==> src/rtl/gesture_av_pkg.sv <==
`default_nettype none
// ==========================================================================
// gesture_av_pkg : shared types/constants for the gesture A/V front panel
// Revision 1.0
// ==========================================================================
package gesture_av_pkg;

   typedef enum logic [1:0] {
      NOP  = 2'b00,
      UP   = 2'b01,
      DOWN = 2'b10,
      MUTE = 2'b11
   } gest_cmd_t;

   typedef enum logic [1:0] {
      IDLE    = 2'd0,
      APPLY   = 2'd1,
      HOLDOFF = 2'd2
   } ctrl_state_t;

   typedef enum logic {
      BUTTON  = 1'b0,
      GESTURE = 1'b1
   } grant_t;

   localparam logic [2:0] VOL_MAX   = 3'd7;
   localparam logic [3:0] DISP_MUTE = 4'hF;

endpackage
`default_nettype wire

==> src/rtl/button_debouncer.sv <==
`default_nettype none
// ==========================================================================
// button_debouncer : sync + debounce of an active-low button, one pulse/press
// Revision 1.0
// ==========================================================================
module button_debouncer #(
   parameter int DEBOUNCE_CYCLES = 4
) (
   input  logic Clock,
   input  logic nReset,
   input  logic button,
   output logic press
);

   localparam int             CW       = $clog2(DEBOUNCE_CYCLES + 1);
   localparam logic [CW-1:0]  CNT_LAST = CW'(DEBOUNCE_CYCLES - 1);

   logic          sync_1;
   logic          sync_2;
   logic          reported;
   logic [CW-1:0] count;

   // Synchroniser resets high so an idle button never looks pressed
   always_ff @(posedge Clock or negedge nReset) begin
      if (!nReset) begin
         sync_1   <= 1'b1;
         sync_2   <= 1'b1;
         count    <= '0;
         reported <= 1'b0;
         press    <= 1'b0;
      end else begin
         sync_1 <= button;
         sync_2 <= sync_1;
         press  <= 1'b0;
         if (sync_2) begin
            count    <= '0;
            reported <= 1'b0;
         end else if (!reported) begin
            if (count == CNT_LAST) begin
               press    <= 1'b1;
               reported <= 1'b1;
               count    <= '0;
            end else begin
               count <= count + 1'b1;
            end
         end
      end
   end

endmodule
`default_nettype wire

==> src/rtl/volume_arbiter.sv <==
`default_nettype none
// ==========================================================================
// volume_arbiter : button/gesture round-robin arbiter owning volume and mute
// Revision 1.0
// ==========================================================================
module volume_arbiter
   import gesture_av_pkg::*;
#(
   parameter int DEBOUNCE_CYCLES = 4,
   parameter int HOLDOFF_CYCLES  = 16
) (
   input  logic       Clock,
   input  logic       nReset,
   input  logic       button,
   input  logic       gest_req,
   input  logic [1:0] gest_cmd,
   output logic       gest_ack,
   output logic [2:0] volume_out,
   output logic [3:0] display_value,
   output logic       muted,
   output logic       busy
);

   localparam int            HW        = (HOLDOFF_CYCLES > 1) ? $clog2(HOLDOFF_CYCLES) : 1;
   localparam logic [HW-1:0] HOLD_LOAD = HW'(HOLDOFF_CYCLES - 1);

   ctrl_state_t   state, state_n;
   grant_t        grant, grant_n;
   grant_t        last_grant, last_grant_n;
   logic          btn_pending, btn_pending_n;
   logic [HW-1:0] hold_cnt, hold_cnt_n;
   logic [2:0]    volume, volume_n;
   logic          mute_q, mute_n;
   logic          press;
   gest_cmd_t     cmd;

   assign cmd = gest_cmd_t'(gest_cmd);

   button_debouncer #(
      .DEBOUNCE_CYCLES (DEBOUNCE_CYCLES)
   ) u_debouncer (
      .Clock  (Clock),
      .nReset (nReset),
      .button (button),
      .press  (press)
   );

   always_ff @(posedge Clock or negedge nReset) begin
      if (!nReset) begin
         state       <= IDLE;
         grant       <= BUTTON;
         last_grant  <= GESTURE;
         btn_pending <= 1'b0;
         hold_cnt    <= '0;
         volume      <= 3'd0;
         mute_q      <= 1'b0;
      end else begin
         state       <= state_n;
         grant       <= grant_n;
         last_grant  <= last_grant_n;
         btn_pending <= btn_pending_n;
         hold_cnt    <= hold_cnt_n;
         volume      <= volume_n;
         mute_q      <= mute_n;
      end
   end

   always_comb begin
      state_n       = state;
      grant_n       = grant;
      last_grant_n  = last_grant;
      hold_cnt_n    = hold_cnt;
      volume_n      = volume;
      mute_n        = mute_q;
      btn_pending_n = btn_pending | press;
      gest_ack      = 1'b0;

      case (state)
         IDLE: begin
            if (btn_pending || gest_req) begin
               if (btn_pending && gest_req)
                  grant_n = (last_grant == GESTURE) ? BUTTON : GESTURE;
               else if (btn_pending)
                  grant_n = BUTTON;
               else
                  grant_n = GESTURE;
               last_grant_n = grant_n;
               state_n      = APPLY;
            end
         end

         APPLY: begin
            state_n    = HOLDOFF;
            hold_cnt_n = HOLD_LOAD;
            if (grant == BUTTON) begin
               // A press arriving now is dropped: pending is still set
               btn_pending_n = 1'b0;
               if (mute_q)
                  mute_n = 1'b0;
               else
                  volume_n = volume + 3'd1;
            end else begin
               gest_ack = 1'b1;
               case (cmd)
                  UP: begin
                     mute_n = 1'b0;
                     if (volume != VOL_MAX)
                        volume_n = volume + 3'd1;
                  end
                  DOWN: begin
                     if (volume != 3'd0)
                        volume_n = volume - 3'd1;
                  end
                  MUTE:    mute_n = ~mute_q;
                  default: ;
               endcase
            end
         end

         HOLDOFF: begin
            if (hold_cnt == '0)
               state_n = IDLE;
            else
               hold_cnt_n = hold_cnt - 1'b1;
         end

         default: state_n = IDLE;
      endcase
   end

   assign muted         = mute_q;
   assign volume_out    = mute_q ? 3'd0 : volume;
   assign display_value = mute_q ? DISP_MUTE : {1'b0, volume};
   assign busy          = (state != IDLE);

endmodule
`default_nettype wire

==> config.mk <==
export PLATFORM = asap7
export DESIGN_NAME = volume_arbiter
export DESIGN_NICKNAME = d
export VERILOG_FILES = /design/src/rtl/gesture_av_pkg.sv /design/src/rtl/button_debouncer.sv /design/src/rtl/volume_arbiter.sv
export SDC_FILE = /design/constraint.sdc
export NUM_CORES = 1
export LEC_CHECK = 0
export ABC_AREA = 1
export BUFFER_PORTS_ARGS = -buffer_cell BUFx4_ASAP7_75t_R
export CAP_MARGIN = 30
export CELL_PAD_IN_SITES_DETAIL_PLACEMENT = 1
export CELL_PAD_IN_SITES_GLOBAL_PLACEMENT = 2
export CORE_MARGIN = 2
export CORE_UTILIZATION = 30
export CORNER = WC
export DETAILED_ROUTE_END_ITERATION = 10
export PLACE_DENSITY_LB_ADDON = 0.1
export SLEW_MARGIN = 40
export SYNTH_ARGS = -nofsm -noshare
export SYNTH_HDL_FRONTEND = slang
export SYNTH_SLANG_ARGS = --single-unit
==> constraint.sdc <==
# times in ps, capacitances in fF
create_clock -name Clock -period 315 [get_ports Clock]
set_clock_uncertainty 20 [all_clocks]
set_input_delay 63 -clock Clock [delete_from_list [all_inputs] [get_ports Clock]]
set_output_delay 63 -clock Clock [all_outputs]
set_load 10 [all_outputs]
==> asap7_excerpts/config.mk <==
# From asap7/config.mk (excerpt)
# A value set with ?= is a default, which the design's own settings replace.
export DONT_USE_CELLS          = *x1p*_ASAP7* *xp*_ASAP7*
export DONT_USE_CELLS          += SDF* ICG*
export PLACE_DENSITY ?= 0.60
export MIN_ROUTING_LAYER       ?= M2
export MIN_CLK_ROUTING_LAYER   ?= M4
export MAX_ROUTING_LAYER       ?= M7
==> asap7_excerpts/tech.lef <==
# From asap7/lef/asap7_tech_1x_201209.lef (excerpt)
LAYER M2
  TYPE ROUTING ;
  DIRECTION HORIZONTAL ;
  WIDTH 0.018 ;
  PITCH 0.045 0.036 ;
END M2
LAYER M3
  TYPE ROUTING ;
  DIRECTION VERTICAL ;
  PITCH 0.036 ;
  WIDTH 0.018 ;
END M3
LAYER M4
  TYPE ROUTING ;
  DIRECTION HORIZONTAL ;
  PITCH 0.048 ;
  WIDTH 0.024 ;
END M4
LAYER M5
  TYPE ROUTING ;
  DIRECTION VERTICAL ;
  PITCH 0.048 ;
  WIDTH 0.024 ;
END M5
LAYER M6
  TYPE ROUTING ;
  DIRECTION HORIZONTAL ;
  PITCH 0.064 ;
  WIDTH 0.032 ;
END M6
LAYER M7
  TYPE ROUTING ;
  DIRECTION VERTICAL ;
  PITCH 0.064 ;
  WIDTH 0.032 ;
  TYPE ROUTING ;
  DIRECTION VERTICAL ;
END M7
# From asap7/lef/asap7sc7p5t_28_R_1x_220121a.lef (excerpt)
SITE asap7sc7p5t
  CLASS CORE ;
  SIZE 0.054 BY 0.270 ;
END asap7sc7p5t
==> asap7_excerpts/setRC.tcl <==
# From asap7/setRC.tcl (excerpt)
# kohm/um and fF/um, for estimates until the routed wires are extracted.
set_layer_rc -layer M2 -resistance 4.62311E-02 -capacitance 1.84542E-01
set_layer_rc -layer M3 -resistance 3.63251E-02 -capacitance 1.53955E-01
set_layer_rc -layer M4 -resistance 2.03083E-02 -capacitance 1.89434E-01
set_layer_rc -layer M5 -resistance 1.93005E-02 -capacitance 1.71593E-01
set_layer_rc -layer M6 -resistance 1.18619E-02 -capacitance 1.76146E-01
set_layer_rc -layer M7 -resistance 1.25311E-02 -capacitance 1.47030E-01
set_wire_rc -signal -resistance 3.23151E-02 -capacitance 1.73323E-01
set_wire_rc -clock -resistance 5.13971E-02 -capacitance 1.44549E-01
==> asap7_excerpts/cells.lib <==
/* Parts of the Liberty data used for synthesis and timing (excerpt, values as in the source). It
   holds, for a selection of cell families, the type with the most instances after synthesis of the
   first run. Some cells of the worst setup path after synthesis of the first run are included. Some
   of that path's arcs have their delay table, with only the index points near the path's slews and
   loads. Where several tables fit an arc's edges, the slowest sets its delay; tables that set no
   delay on this path are left out. Further tables are examples, with their first few index points
   only. Units and nominal conditions, the same in each file, are given once. Other cells,
   attributes and tables are omitted. */
/* asap7/lib/NLDM/asap7sc7p5t_AO_RVT_SS_nldm_211120.lib.gz */
library (asap7sc7p5t_AO_RVT_SS_nldm_211120) {
  delay_model : table_lookup;
  capacitive_load_unit (1,ff);
  leakage_power_unit : "1pW";
  time_unit : "1ps";
  voltage_unit : "1V";
  nom_temperature : 100;
  nom_voltage : 0.63;
  operating_conditions (PVT_0P63V_100C) {
    process : 1;
    temperature : 100;
    voltage : 0.63;
  }
  lu_table_template (delay_template_7x7_x1) {
    variable_1 : input_net_transition;
    variable_2 : total_output_net_capacitance;
  }
  cell (AOI21x1_ASAP7_75t_R) {
    area : 0.11664;
    pin (Y) {
      direction : output;
      function : "(!A1 * !B) + (!A2 * !B)";
      timing () {
        related_pin : "B";
        timing_sense : negative_unate;
        timing_type : combinational;
        when : "(A1 * !A2)";
        cell_fall (delay_template_7x7_x1) {
          index_1 ("160, 320");
          index_2 ("1.44, 2.88");
          values ( \
            "43.9406, 56.9606", \
            "60.7004, 78.4038" \
          );
        }
      }
    }
    pin (A1) {
      direction : input;
      capacitance : 1.02945;
    }
    pin (A2) {
      direction : input;
      capacitance : 0.885352;
    }
    pin (B) {
      direction : input;
      capacitance : 1.06635;
    }
  }
}
/* asap7/lib/NLDM/asap7sc7p5t_INVBUF_RVT_SS_nldm_220122.lib.gz */
library (asap7sc7p5t_INVBUF_RVT_SS_nldm_211120) {
  cell (INVx1_ASAP7_75t_R) {
    area : 0.04374;
    leakage_power () {
      value : 707.158;
    }
    pin (Y) {
      direction : output;
      function : "!A";
    }
    pin (A) {
      direction : input;
      capacitance : 0.578766;
    }
  }
}
/* asap7/lib/NLDM/asap7sc7p5t_OA_RVT_SS_nldm_211120.lib.gz */
library (asap7sc7p5t_OA_RVT_SS_nldm_211120) {
  lu_table_template (delay_template_7x7_x1) {
    variable_1 : input_net_transition;
    variable_2 : total_output_net_capacitance;
  }
  cell (OAI21x1_ASAP7_75t_R) {
    area : 0.11664;
    pin (Y) {
      direction : output;
      function : "(!A1 * !A2) + (!B)";
      timing () {
        related_pin : "A2";
        timing_sense : negative_unate;
        timing_type : combinational;
        cell_rise (delay_template_7x7_x1) {
          index_1 ("40, 80");
          index_2 ("0.72, 1.44, 2.88");
          values ( \
            "23.016, 28.2691, 37.8724", \
            "28.5238, 35.1494, 46.5346" \
          );
        }
      }
    }
    pin (A1) {
      direction : input;
      capacitance : 1.02824;
    }
    pin (A2) {
      direction : input;
      capacitance : 0.874367;
    }
    pin (B) {
      direction : input;
      capacitance : 1.16756;
    }
  }
}
/* asap7/lib/NLDM/asap7sc7p5t_SEQ_RVT_SS_nldm_220123.lib */
library (asap7sc7p5t_SEQ_RVT_SS_nldm_220123) {
  lu_table_template (delay_template_7x7) {
    variable_1 : input_net_transition;
    variable_2 : total_output_net_capacitance;
  }
  power_lut_template (passive_power_template_7x1) {
    variable_1 : input_transition_time;
  }
  cell (DFFASRHQNx1_ASAP7_75t_R) {
    area : 0.37908;
    leakage_power () {
      value : 4004.39;
    }
    pin (QN) {
      direction : output;
      function : "IQN";
      timing () {
        related_pin : "CLK";
        timing_sense : non_unate;
        timing_type : rising_edge;
        cell_fall (delay_template_7x7) {
          index_1 ("5, 10");
          index_2 ("2.88, 5.76, 11.52");
          values ( \
            "103.894, 124.444, 157.11", \
            "105.75, 126.286, 158.988" \
          );
        }
      }
    }
    pin (CLK) {
      direction : input;
      capacitance : 0.433982;
      internal_power () {
        when : "(!D * !RESETN * !SETN * !QN)";
        rise_power (passive_power_template_7x1) {
          index_1 ("5, 10, 20");
          values ( \
            "0.212268, 0.210696, 0.208206" \
          );
        }
      }
    }
    pin (D) {
      direction : input;
      capacitance : 0.527811;
    }
    pin (RESETN) {
      direction : input;
      capacitance : 0.704025;
    }
    pin (SETN) {
      direction : input;
      capacitance : 1.02641;
    }
    ff (IQN,IQNN) {
      clear : "!SETN";
      clocked_on : "CLK";
      next_state : "!D";
      preset : "!RESETN";
    }
  }
}
/* asap7/lib/NLDM/asap7sc7p5t_SIMPLE_RVT_SS_nldm_211120.lib.gz */
library (asap7sc7p5t_SIMPLE_RVT_SS_nldm_211120) {
  lu_table_template (delay_template_7x7_x1) {
    variable_1 : input_net_transition;
    variable_2 : total_output_net_capacitance;
  }
  power_lut_template (power_template_7x7_x1) {
    variable_1 : input_transition_time;
    variable_2 : total_output_net_capacitance;
  }
  cell (NAND2x1_ASAP7_75t_R) {
    area : 0.08748;
    leakage_power () {
      value : 1019.9;
    }
    pin (Y) {
      direction : output;
      function : "(!A) + (!B)";
      timing () {
        related_pin : "A";
        timing_sense : negative_unate;
        timing_type : combinational;
        cell_rise (delay_template_7x7_x1) {
          index_1 ("20, 40, 80");
          index_2 ("11.52, 23.04");
          values ( \
            "90.0094, 163.691", \
            "97.3364, 171.251", \
            "112.783, 186.234" \
          );
        }
      }
      internal_power () {
        related_pin : "B";
        rise_power (power_template_7x7_x1) {
          index_1 ("5, 10");
          index_2 ("0.72, 1.44, 2.88");
          values ( \
            "0.154834, 0.159677, 0.1632", \
            "0.148475, 0.154539, 0.158739" \
          );
        }
      }
    }
    pin (A) {
      direction : input;
      capacitance : 0.924899;
    }
    pin (B) {
      direction : input;
      capacitance : 0.924444;
    }
  }
}
After elaboration in Yosys (flattened, before gate mapping):

Index checks and enable logic that the tools add are counted.

* add/sub/neg operators: 4
* multiply operators: 0
* divide/modulo/power cells: 0
* magnitude comparators: 0
* equal/unequal tests: 16
* shifts and indexed selects: 0
* mux-type cells: 29
* bitwise logic cells: 2
* reductions and logical operators: 12

Operator list (count)
* $mux 3: 8
* $mux 1: 13
* $ne 3x3->1 const B: 3
* $mux 4: 2
* $ne 2x2->1 const B: 4
* $pmux 4 s2: 1
* $reduce_and 2->1: 4
* $add 3x1->3 const B: 2
* $eq 2x2->1 const B: 3
* $ne 3x1->1 const B: 2
* $pmux 2 s3: 1
* $pmux 3 s2: 1
* $reduce_and 5->1: 1
* $eq 2x1->1 const B: 2
* $logic_not 4->1: 1
* $mux 2: 2
* $reduce_bool 2->1: 2
* $sub 4x1->4 const B: 1
* $eq 3x2->1 const B: 1
* $reduce_bool 3->1: 1
* $sub 3x1->3 const B: 1
* $logic_not 2->1: 1
* $ne 2x1->1 const B: 1
* $pmux 1 s2: 1
* other kinds (4): 4

* register bits: 20
* latch bits: 0
* bits in writable memories: 0
* bits in read-only memories: 0
* input port bits: 6
* output and inout port bits: 10
* word-level logic and storage cells: 75
* memories: 0

Depth between registers and ports, before layout:

Gate-level depths: netlist of the first run.

* depth in word-level cells: 4
* mapped depth: 7
* gate-level depth less buffers: 6

Hierarchy:

From an unflattened synthesis of the first run, not the netlist that was laid out.

* cells, all modules: 126
* area, all modules: 17.467 sq um

Modules (own cells, without submodules)
* volume_arbiter: times used 1, cells an instance 100, area each 13.414 sq um, sequential area each 4.928 sq um
* button_debouncer: times used 1, cells an instance 26, area each 4.053 sq um, sequential area each 2.654 sq um

Worst setup path after synthesis of the first run:

OpenSTA, ideal clock, no wires.

* path kind: flip-flop to flip-flop
* start point: reg state[1]
* end point: reg last_grant
* setup time: 38.7 ps
* data arrival time: 289.7 ps
* required time: 256.3 ps
* setup slack: -33.4 ps
* stages on the path, launching flop included: 4
* path buffers: 0
* clock period less this slack: 348.4 ps
* path through: DFFASRHQNx1 NAND2x1 AOI21x1 OAI21x1

* cells in the longest elaborated chain, start to end: 2

RTL lines
* from (decl): RTL line volume_arbiter.sv:27 `ctrl_state_t state, state_n;`
* from (signal assigned): RTL line volume_arbiter.sv:58 `state <= state_n;`
* $logic_not 2->1: RTL line volume_arbiter.sv:78 `case (state)`
* $reduce_and 2->1 (no source line)
* to (signal assigned): RTL line volume_arbiter.sv:60 `last_grant <= last_grant_n;`
* to (decl): RTL line volume_arbiter.sv:29 `grant_t last_grant, last_grant_n;`

Every way passes these cells.
A chain may end at the register's enable or synchronous reset.

Final worst setup path of the first run:

* start point: reg mute_q, in the netlist muted
* end point: out display_value[2]

* cells in the longest elaborated chain, start to end: 1

RTL lines
* from (decl): RTL line volume_arbiter.sv:33 `logic mute_q, mute_n;`
* from (signal assigned): RTL line volume_arbiter.sv:64 `mute_q <= mute_n;`
* $mux 4: RTL line volume_arbiter.sv:133 `assign display_value = mute_q ? DISP_MUTE : {1'b0, volume};`
* to (decl): RTL line volume_arbiter.sv:19 `output logic [3:0] display_value,`

Every way passes these cells.

The excerpt's cells in the synthesized netlist of the first run:

Cells by type
* DFFASRHQNx1: count 20, area 7.582 sq um
* NAND2x1: count 18, area 1.575 sq um
* INVx1: count 16, area 0.700 sq um
* OAI21x1: count 10, area 1.166 sq um
* AOI21x1: count 9, area 1.050 sq um
* types not in the excerpt (22): count 49, area 5.380 sq um
* all cells: count 122, area 17.452 sq um

Cell delays on the worst setup path before layout of the first run:

OpenSTA, ideal clock, no wires.

* path kind: flip-flop to flip-flop
* launch clock arrival: 0.0 ps

Arcs
* DFFASRHQNx1: arc CLK->QN, edge in and out rise->fall, input slew 0.0 ps, load capacitance 3.30 fF, cell delay 105.1 ps
* NAND2x1: arc A->Y, edge in and out fall->rise, input slew 64.1 ps, load capacitance 11.57 fF, cell delay 107.0 ps
* AOI21x1: arc B->Y, edge in and out rise->fall, input slew 176.9 ps, load capacitance 2.27 fF, cell delay 53.5 ps
* OAI21x1: arc A2->Y, edge in and out fall->rise, input slew 59.9 ps, load capacitance 0.53 fF, cell delay 24.2 ps

* data arrival time: 289.7 ps
* required time: 256.3 ps
* setup slack: -33.4 ps

==> out/results.ini, run 1 <==
[outcome]
status = complete, but fails checks
violations = negative setup slack

[global_route]
overflow = 0
grt_max_degree = 18
grt_pass1_wl_um = 577
grt_pass1_vias = 1306
globalRouteTotalUtil = 0.0326

[clock_network]
clk_latency_ps = 71
cts_made_buffers = 3
path_clk_slew_ps = 58
cts-root-buf = BUFx2
cts_tree = built
cts.htree.levels = 1
clock_sinks = 20
clockBufferDepth = 2

[power_and_ir_drop]
leakagePower_nw = 286
peakVddDrop_mv = 3.25
p_per_area_mw_per_mm2 = 18100
fin_total_pwr_mw = 0.480

[layout]
syn_to_final_growth_pct = 51.7
n_antenna_cell = 0
multi_input_area_um2 = 8.30
nNetsFinal = 209
most-common-layout-cells = BUFx2 (25), DFFASRHQNx1 (20), TIEHIx1 (20)
nFillCells = 365
ff_latch_area_um2 = 7.58
layout_commonest_cell = BUFx2
final_area_um2 = 26.5
post_route_cells_drive_above_1_share = 0.460

[floorplanning]
rows = 27
ios = 16
dieArea_um2 = 135
die_y_um = 11.6
die_w_um = 11.6
initial_utilization = 0.317
core_area_um2 = 55.1

[hold_path]
hp-class = input pin to flop
worstHoldStart = gest_req

[setup_path]
cp-start-kind = flop
arrival_ps = 309
crit_fanout = 3
end_kind = primary output
critPathKind = flop to primary output
r2r_start = grant
startpoint = muted
cp.required_ps = 232

[timing]
hold_viol = 0
hold-worst-slack_ps = 15.3
setup_slack_ps = -76.8
setup_violations = 19
maxSlewViolCount = 0
fin_crit_sh = 1.24
min_period_ps = 392
tightest_slew_ps = 119
fmax_mhz = 2550
rsz0062_at_grt = yes
slew_headroom = 0.629

[yosys]
yosysSeqAreaShare = 0.434
syn_area_um2 = 17.5
synth.distinct_cells = 27
ys_warn_count = 1
ys_seq_elements = 20
synth.avg_cell_area_um2 = 0.143
syn_inst = 122

[drt]
routed_wl_um = 339
vias = 1234
drtPass1Iterations = 2
final_antenna_net_count = 0
vias_per_cell = 4.82
wl_per_cell_um = 1.32
drc = 0
first_iter_violations = 11

[placement]
hpwlAfterDp_um = 267
place_area_um2 = 23.1
port_buffers = 15
place.gp.congestion = 0.525

[run]
max-cap-violations = 0

flip-flops by register name, indices dropped and copies added, names as in the netlist:
register and flops:
u_debouncer.count 3, u_debouncer.sync_2 1, hold_cnt 4, u_debouncer.press 1
muted 1, last_grant 1, volume 3, state 2
btn_pending 1, u_debouncer.reported 1, u_debouncer.sync_1 1, grant 1
per-stage QoR:
stage          setup slack, ps  cells  TNS, ps   util
2_1_floorplan            -24.0    141    -90.3      -
5_1_grt                  -87.3    256    -1100  0.480
3_5_place_dp             -21.5    233     -100  0.419
6_report                 -76.8    256     -876  0.480
3_3_place_gp             -14.3    233    -68.6  0.419
4_1_cts                  -77.2    254     -862  0.476
per-layer routing:
| metal | GRT usage | up-vias | wire [um] |
|---|---|---|---|
| M1 | - | 514 | - |
| M2 | 0.0631 | 684 | 132 |
| M3 | 0.0725 | 28 | 181 |
| M4 | 0.0114 | 8 | 18 |
| M5 | 0.00995 | 0 | 7 |
| M6 | 0 | 0 | 0 |
| M7 | 0 | - | 0 |
power breakdown:
| group | switching [mW] | internal [mW] |
|---|---|---|
| registers | 0.0154 | 0.0800 |
| clock network | 0.0195 | 0.00885 |
| logic | 0.188 | 0.168 |
| total | 0.223 | 0.257 |
synth_stat cells:
master | number | area [um^2]
AND3x1 | 3 | 0.262
AOI22x1 | 2 | 0.292
BUFx2 | 1 | 0.0729
OR3x1 | 2 | 0.175
AND2x2 | 3 | 0.262
NAND3x1 | 2 | 0.321
TIEHIx1 | 1 | 0.0437
OAI21x1 | 10 | 1.17
INVx2 | 3 | 0.175
AOI21x1 | 9 | 1.05
INVx1 | 16 | 0.700
INVx4 | 1 | 0.0875
NOR3x1 | 1 | 0.160
INVx8 | 1 | 0.146
AO21x1 | 2 | 0.175
XNOR2x2 | 1 | 0.160
NAND2x1 | 18 | 1.57
OA21x2 | 2 | 0.204
OR4x1 | 1 | 0.102
NOR2x1 | 12 | 1.05
BUFx6f | 3 | 0.437
NOR2x2 | 2 | 0.292
XOR2x2 | 3 | 0.481
NAND2x2 | 1 | 0.146
BUFx12f | 1 | 0.262
DFFASRHQNx1 | 20 | 7.58
INVx3 | 1 | 0.0729
cell families after synthesis:
family	synth area share
AOI/OAI and AO/OA	0.165
xor gates and xnor gates	0.0368
buffers and inverters	0.112
DFF	0.434
other	0.00251
and+or+nand+nor	0.249
area by class of cell:
type	count	area share
sequential	20	0.286
inverter	22	0.0452
clock buffer	3	0.00826
multi-input combinational	74	0.313
timing repair buffer	62	0.252
tie	20	0.0330
tap	54	0.0595
clock inverter	1	0.00275
critical path, stage by stage (launching register included):
cell	delay [ps]
DFFASRHQNx1	126
BUFx3	50
NAND2x1	24
BUFx6f	37
repair_timing:
action / CTS / global route
resized for setup: 50 / 4
hold endpoints to repair: 21 / 0
setup endpoints to repair: 17 / 20
pin swaps: 7 / 5
hold buffers: 6 / 0
gates cloned: 0 / 0
setup buffers: 11 / 3
final timing paths:
path	endpoint	slack (ps)	depth (start not counted)
worst max-delay path	display_value[2]	-77	3
worst min-delay path	state[0]	15	3
worst max register to register	volume[1]	-41	8
worst min register to register	u_debouncer.sync_2	47	1
max in group asynchronous	u_debouncer.count[1]	149	5
min in group asynchronous	last_grant	20	4
No activity file was read; power rests on OpenSTA's default activity.
==> run 2: changes to the inputs <==
--- a/config.mk
+++ b/config.mk
@@ -11,7 +11,7 @@
 export CELL_PAD_IN_SITES_DETAIL_PLACEMENT = 1
 export CELL_PAD_IN_SITES_GLOBAL_PLACEMENT = 2
 export CORE_MARGIN = 2
-export CORE_UTILIZATION = 30
+export CORE_UTILIZATION = 25
 export CORNER = WC
 export DETAILED_ROUTE_END_ITERATION = 10
 export PLACE_DENSITY_LB_ADDON = 0.1
==> run 2 against run 1 <==
The run still ends with negative setup slack unresolved. Fmax grew 0.17%. Cell count grew 4.3%. Power grew 4.0%. Non-clock buffer count grew 5. Register-to-register slack is essentially flat. Global-route usage shrank 0.073 points. Setup slack gained 0.66 ps. Core utilization shrank 6.8 points. Sequential power shrank 2%.
==> out/results.ini, run 2 (synthesis gave the netlist of run 1 again) <==
[outcome]
status = complete, but fails checks  ; unchanged
violations = negative setup slack  ; unchanged

[placement]
port_buffers = 15  ; unchanged
dp.cells = 240  ; was 233
place_area_um2 = 23.6  ; was 23.1 um^2
hpwlAfterDp_um = 284  ; was 267 um
place.gp.congestion = 0.515  ; was 0.525

[floorplanning]
die_y_um = 12.4  ; was 11.6 um
dieArea_um2 = 153  ; was 135 um^2
die_w_um = 12.4  ; was 11.6 um
initial_utilization = 0.261  ; was 0.317
core_area_um2 = 66.9  ; was 55.1 um^2
ios = 16  ; unchanged
rows = 30  ; was 27

[layout]
nNetsFinal = 214  ; was 209
post_route_cells_drive_above_1_share = 0.488  ; was 0.460
n_antenna_cell = 0  ; unchanged
largest_reg_flops = 4  ; unchanged
layout_top_registers = hold_cnt x4, u_debouncer.count x3, volume x3  ; unchanged
instances_no_fill = 267  ; was 256
final_area_um2 = 27.6  ; was 26.5 um^2
layout_commonest_cell = BUFx2  ; unchanged
top_register = hold_cnt  ; unchanged
most-common-layout-cells = BUFx2 (33), BUFx6f (22), DFFASRHQNx1 (20), TIEHIx1 (20), INVx1 (15)  ; was BUFx2 (25), DFFASRHQNx1 (20), TIEHIx1 (20)
syn_to_final_growth_pct = 58.0  ; was 51.7%

[timing]
setup_slack_ps = -76.2  ; was -76.8 ps
fin_tns_setup_ps = -810  ; was -876 ps
fin_crit_sh = 1.24  ; about the same
min_period_ps = 391  ; was 392 ps
slew_headroom = 0.604  ; was 0.629
rsz0062_at_grt = yes  ; unchanged
hold_viol = 0  ; unchanged
fmax_mhz = 2560  ; was 2550 MHz
tightest_slew_ps = 127  ; was 119 ps
maxSlewViolCount = 0  ; unchanged
setup_violations = 18  ; was 19

[drt]
drtPass1Iterations = 2  ; unchanged
final_antenna_net_count = 0  ; unchanged
drc = 0  ; unchanged
routed_wl_um = 374  ; was 339 um
vias = 1261  ; was 1234
vias_per_cell = 4.72  ; was 4.82
wl_per_cell_um = 1.40  ; was 1.32 um
first_iter_violations = 25  ; was 11

[setup_path]
arrival_ps = 308  ; was 309 ps
critical_path_buf_inv_count = 2  ; unchanged
path_cells = BUFx3 > NAND2x1 > BUFx6f  ; unchanged
cpPeakStageDelay_ps = 125  ; was 126 ps
critPathSlowestCell = DFFASRHQNx1  ; unchanged
crit_fanout = 3  ; unchanged
cp-start-kind = flop  ; unchanged
cpLargestDelayFamily = flip-flops  ; unchanged
end_kind = primary output  ; unchanged
cp.required_ps = 232  ; about the same
critPathKind = flop to primary output  ; unchanged

[global_route]
grt_pass1_vias = 1336  ; was 1306
globalRouteTotalUtil = 0.0319  ; was 0.0326
grt_max_degree = 18  ; unchanged
grt_pass1_wl_um = 625  ; was 577 um
overflow = 0  ; unchanged

[clock_network]
cts_tree = built  ; unchanged
clock_sinks = 20  ; unchanged
clk_latency_ps = 71  ; about the same
cts-root-buf = BUFx2  ; unchanged
path_clk_slew_ps = 58  ; about the same
clockBufferDepth = 2  ; unchanged
cts_made_buffers = 3  ; unchanged
cts.htree.levels = 1  ; unchanged

[power_and_ir_drop]
peakVddDrop_mv = 3.62  ; was 3.25 mV
leakagePower_nw = 304  ; was 286 nW
p_per_area_mw_per_mm2 = 18100  ; about the same
fin_total_pwr_mw = 0.499  ; was 0.480 mW

[hold_path]
hp-class = input pin to flop  ; unchanged

[run]
max-cap-violations = 0  ; unchanged

-- run 2: changes by cell type in the layout (fill, tap and decap cells not counted), moves of 3 or more --
cell     previous run  this run
BUFx3              15         6
BUFx2              25        33
BUFx6f             16        22
NAND2x1            15        12
NAND2x2             4         7
-- run 2: layout make-up --
cell class / count / area, um^2
multi-input cells: 74 / 8.51
clock buffers: 3 / 0.219
inverters: 22 / 1.22
fillers: 421 / 39.4
tie cells: 20 / 0.875
repair buffers: 67 / 7.33
flip-flops and latches: 20 / 7.58
well taps: 60 / 1.75
clock inverters: 1 / 0.0729
-- run 2: power breakdown --
group          total, mW  internal (mW)  switching (mW)
Clock             0.0285        0.00884          0.0196
Combinational      0.377          0.178           0.198
Sequential        0.0937         0.0800          0.0136
-- run 2: through the flow --
step / setup WS, ps / utilization / hold WS [ps]
6_report: -76.2 / 0.412 / 14.3
5_1_grt: -88.4 / 0.412 / 10.0
4_1_cts: -77.6 / 0.397 / 11.2
3_5_place_dp: -22.3 / 0.352 / 48.4
3_3_place_gp: -19.0 / 0.352 / 47.8
2_1_floorplan: -24.0 / - / 0.158
-- run 2: per-layer routing --
layer	vias up	routed length, um	global-route usage
M7	-	0	0
M6	0	0	0
M5	0	8	0.00998
M4	8	23	0.0124
M3	37	199	0.0696
M2	692	142	0.0621
M1	524	-	-
-- run 2: path summary, 6_finish.rpt --
| kind | from | endpoint | slack (ps) | cells after the start |
|---|---|---|---|---|
| setup / recovery | muted | display_value[2] | -76 | 3 |
| hold / removal | gest_req | state[0] | 14 | 3 |
| setup reg to reg | muted | volume[0] | -40 | 7 |
| hold reg to reg | u_debouncer.sync_1 | u_debouncer.sync_2 | 46 | 1 |
| max in group asynchronous | nReset | u_debouncer.count[2] | 146 | 5 |
| min in group asynchronous | nReset | last_grant | 20 | 4 |
-- run 2: tightest hold or removal path, delay by kind of cell --
kind,cells,cell delay [ps]
AO/OA/AOI/OAI,1,22
buffers and inverters,2,51
-- run 2: what timing repair did --
action                     CTS  global route
setup endpoints to repair   17            21
hold buffers                 6             0
hold endpoints to repair    21             0
pin swaps                    5            14
gates resized for setup     45            15
setup buffers               12             8
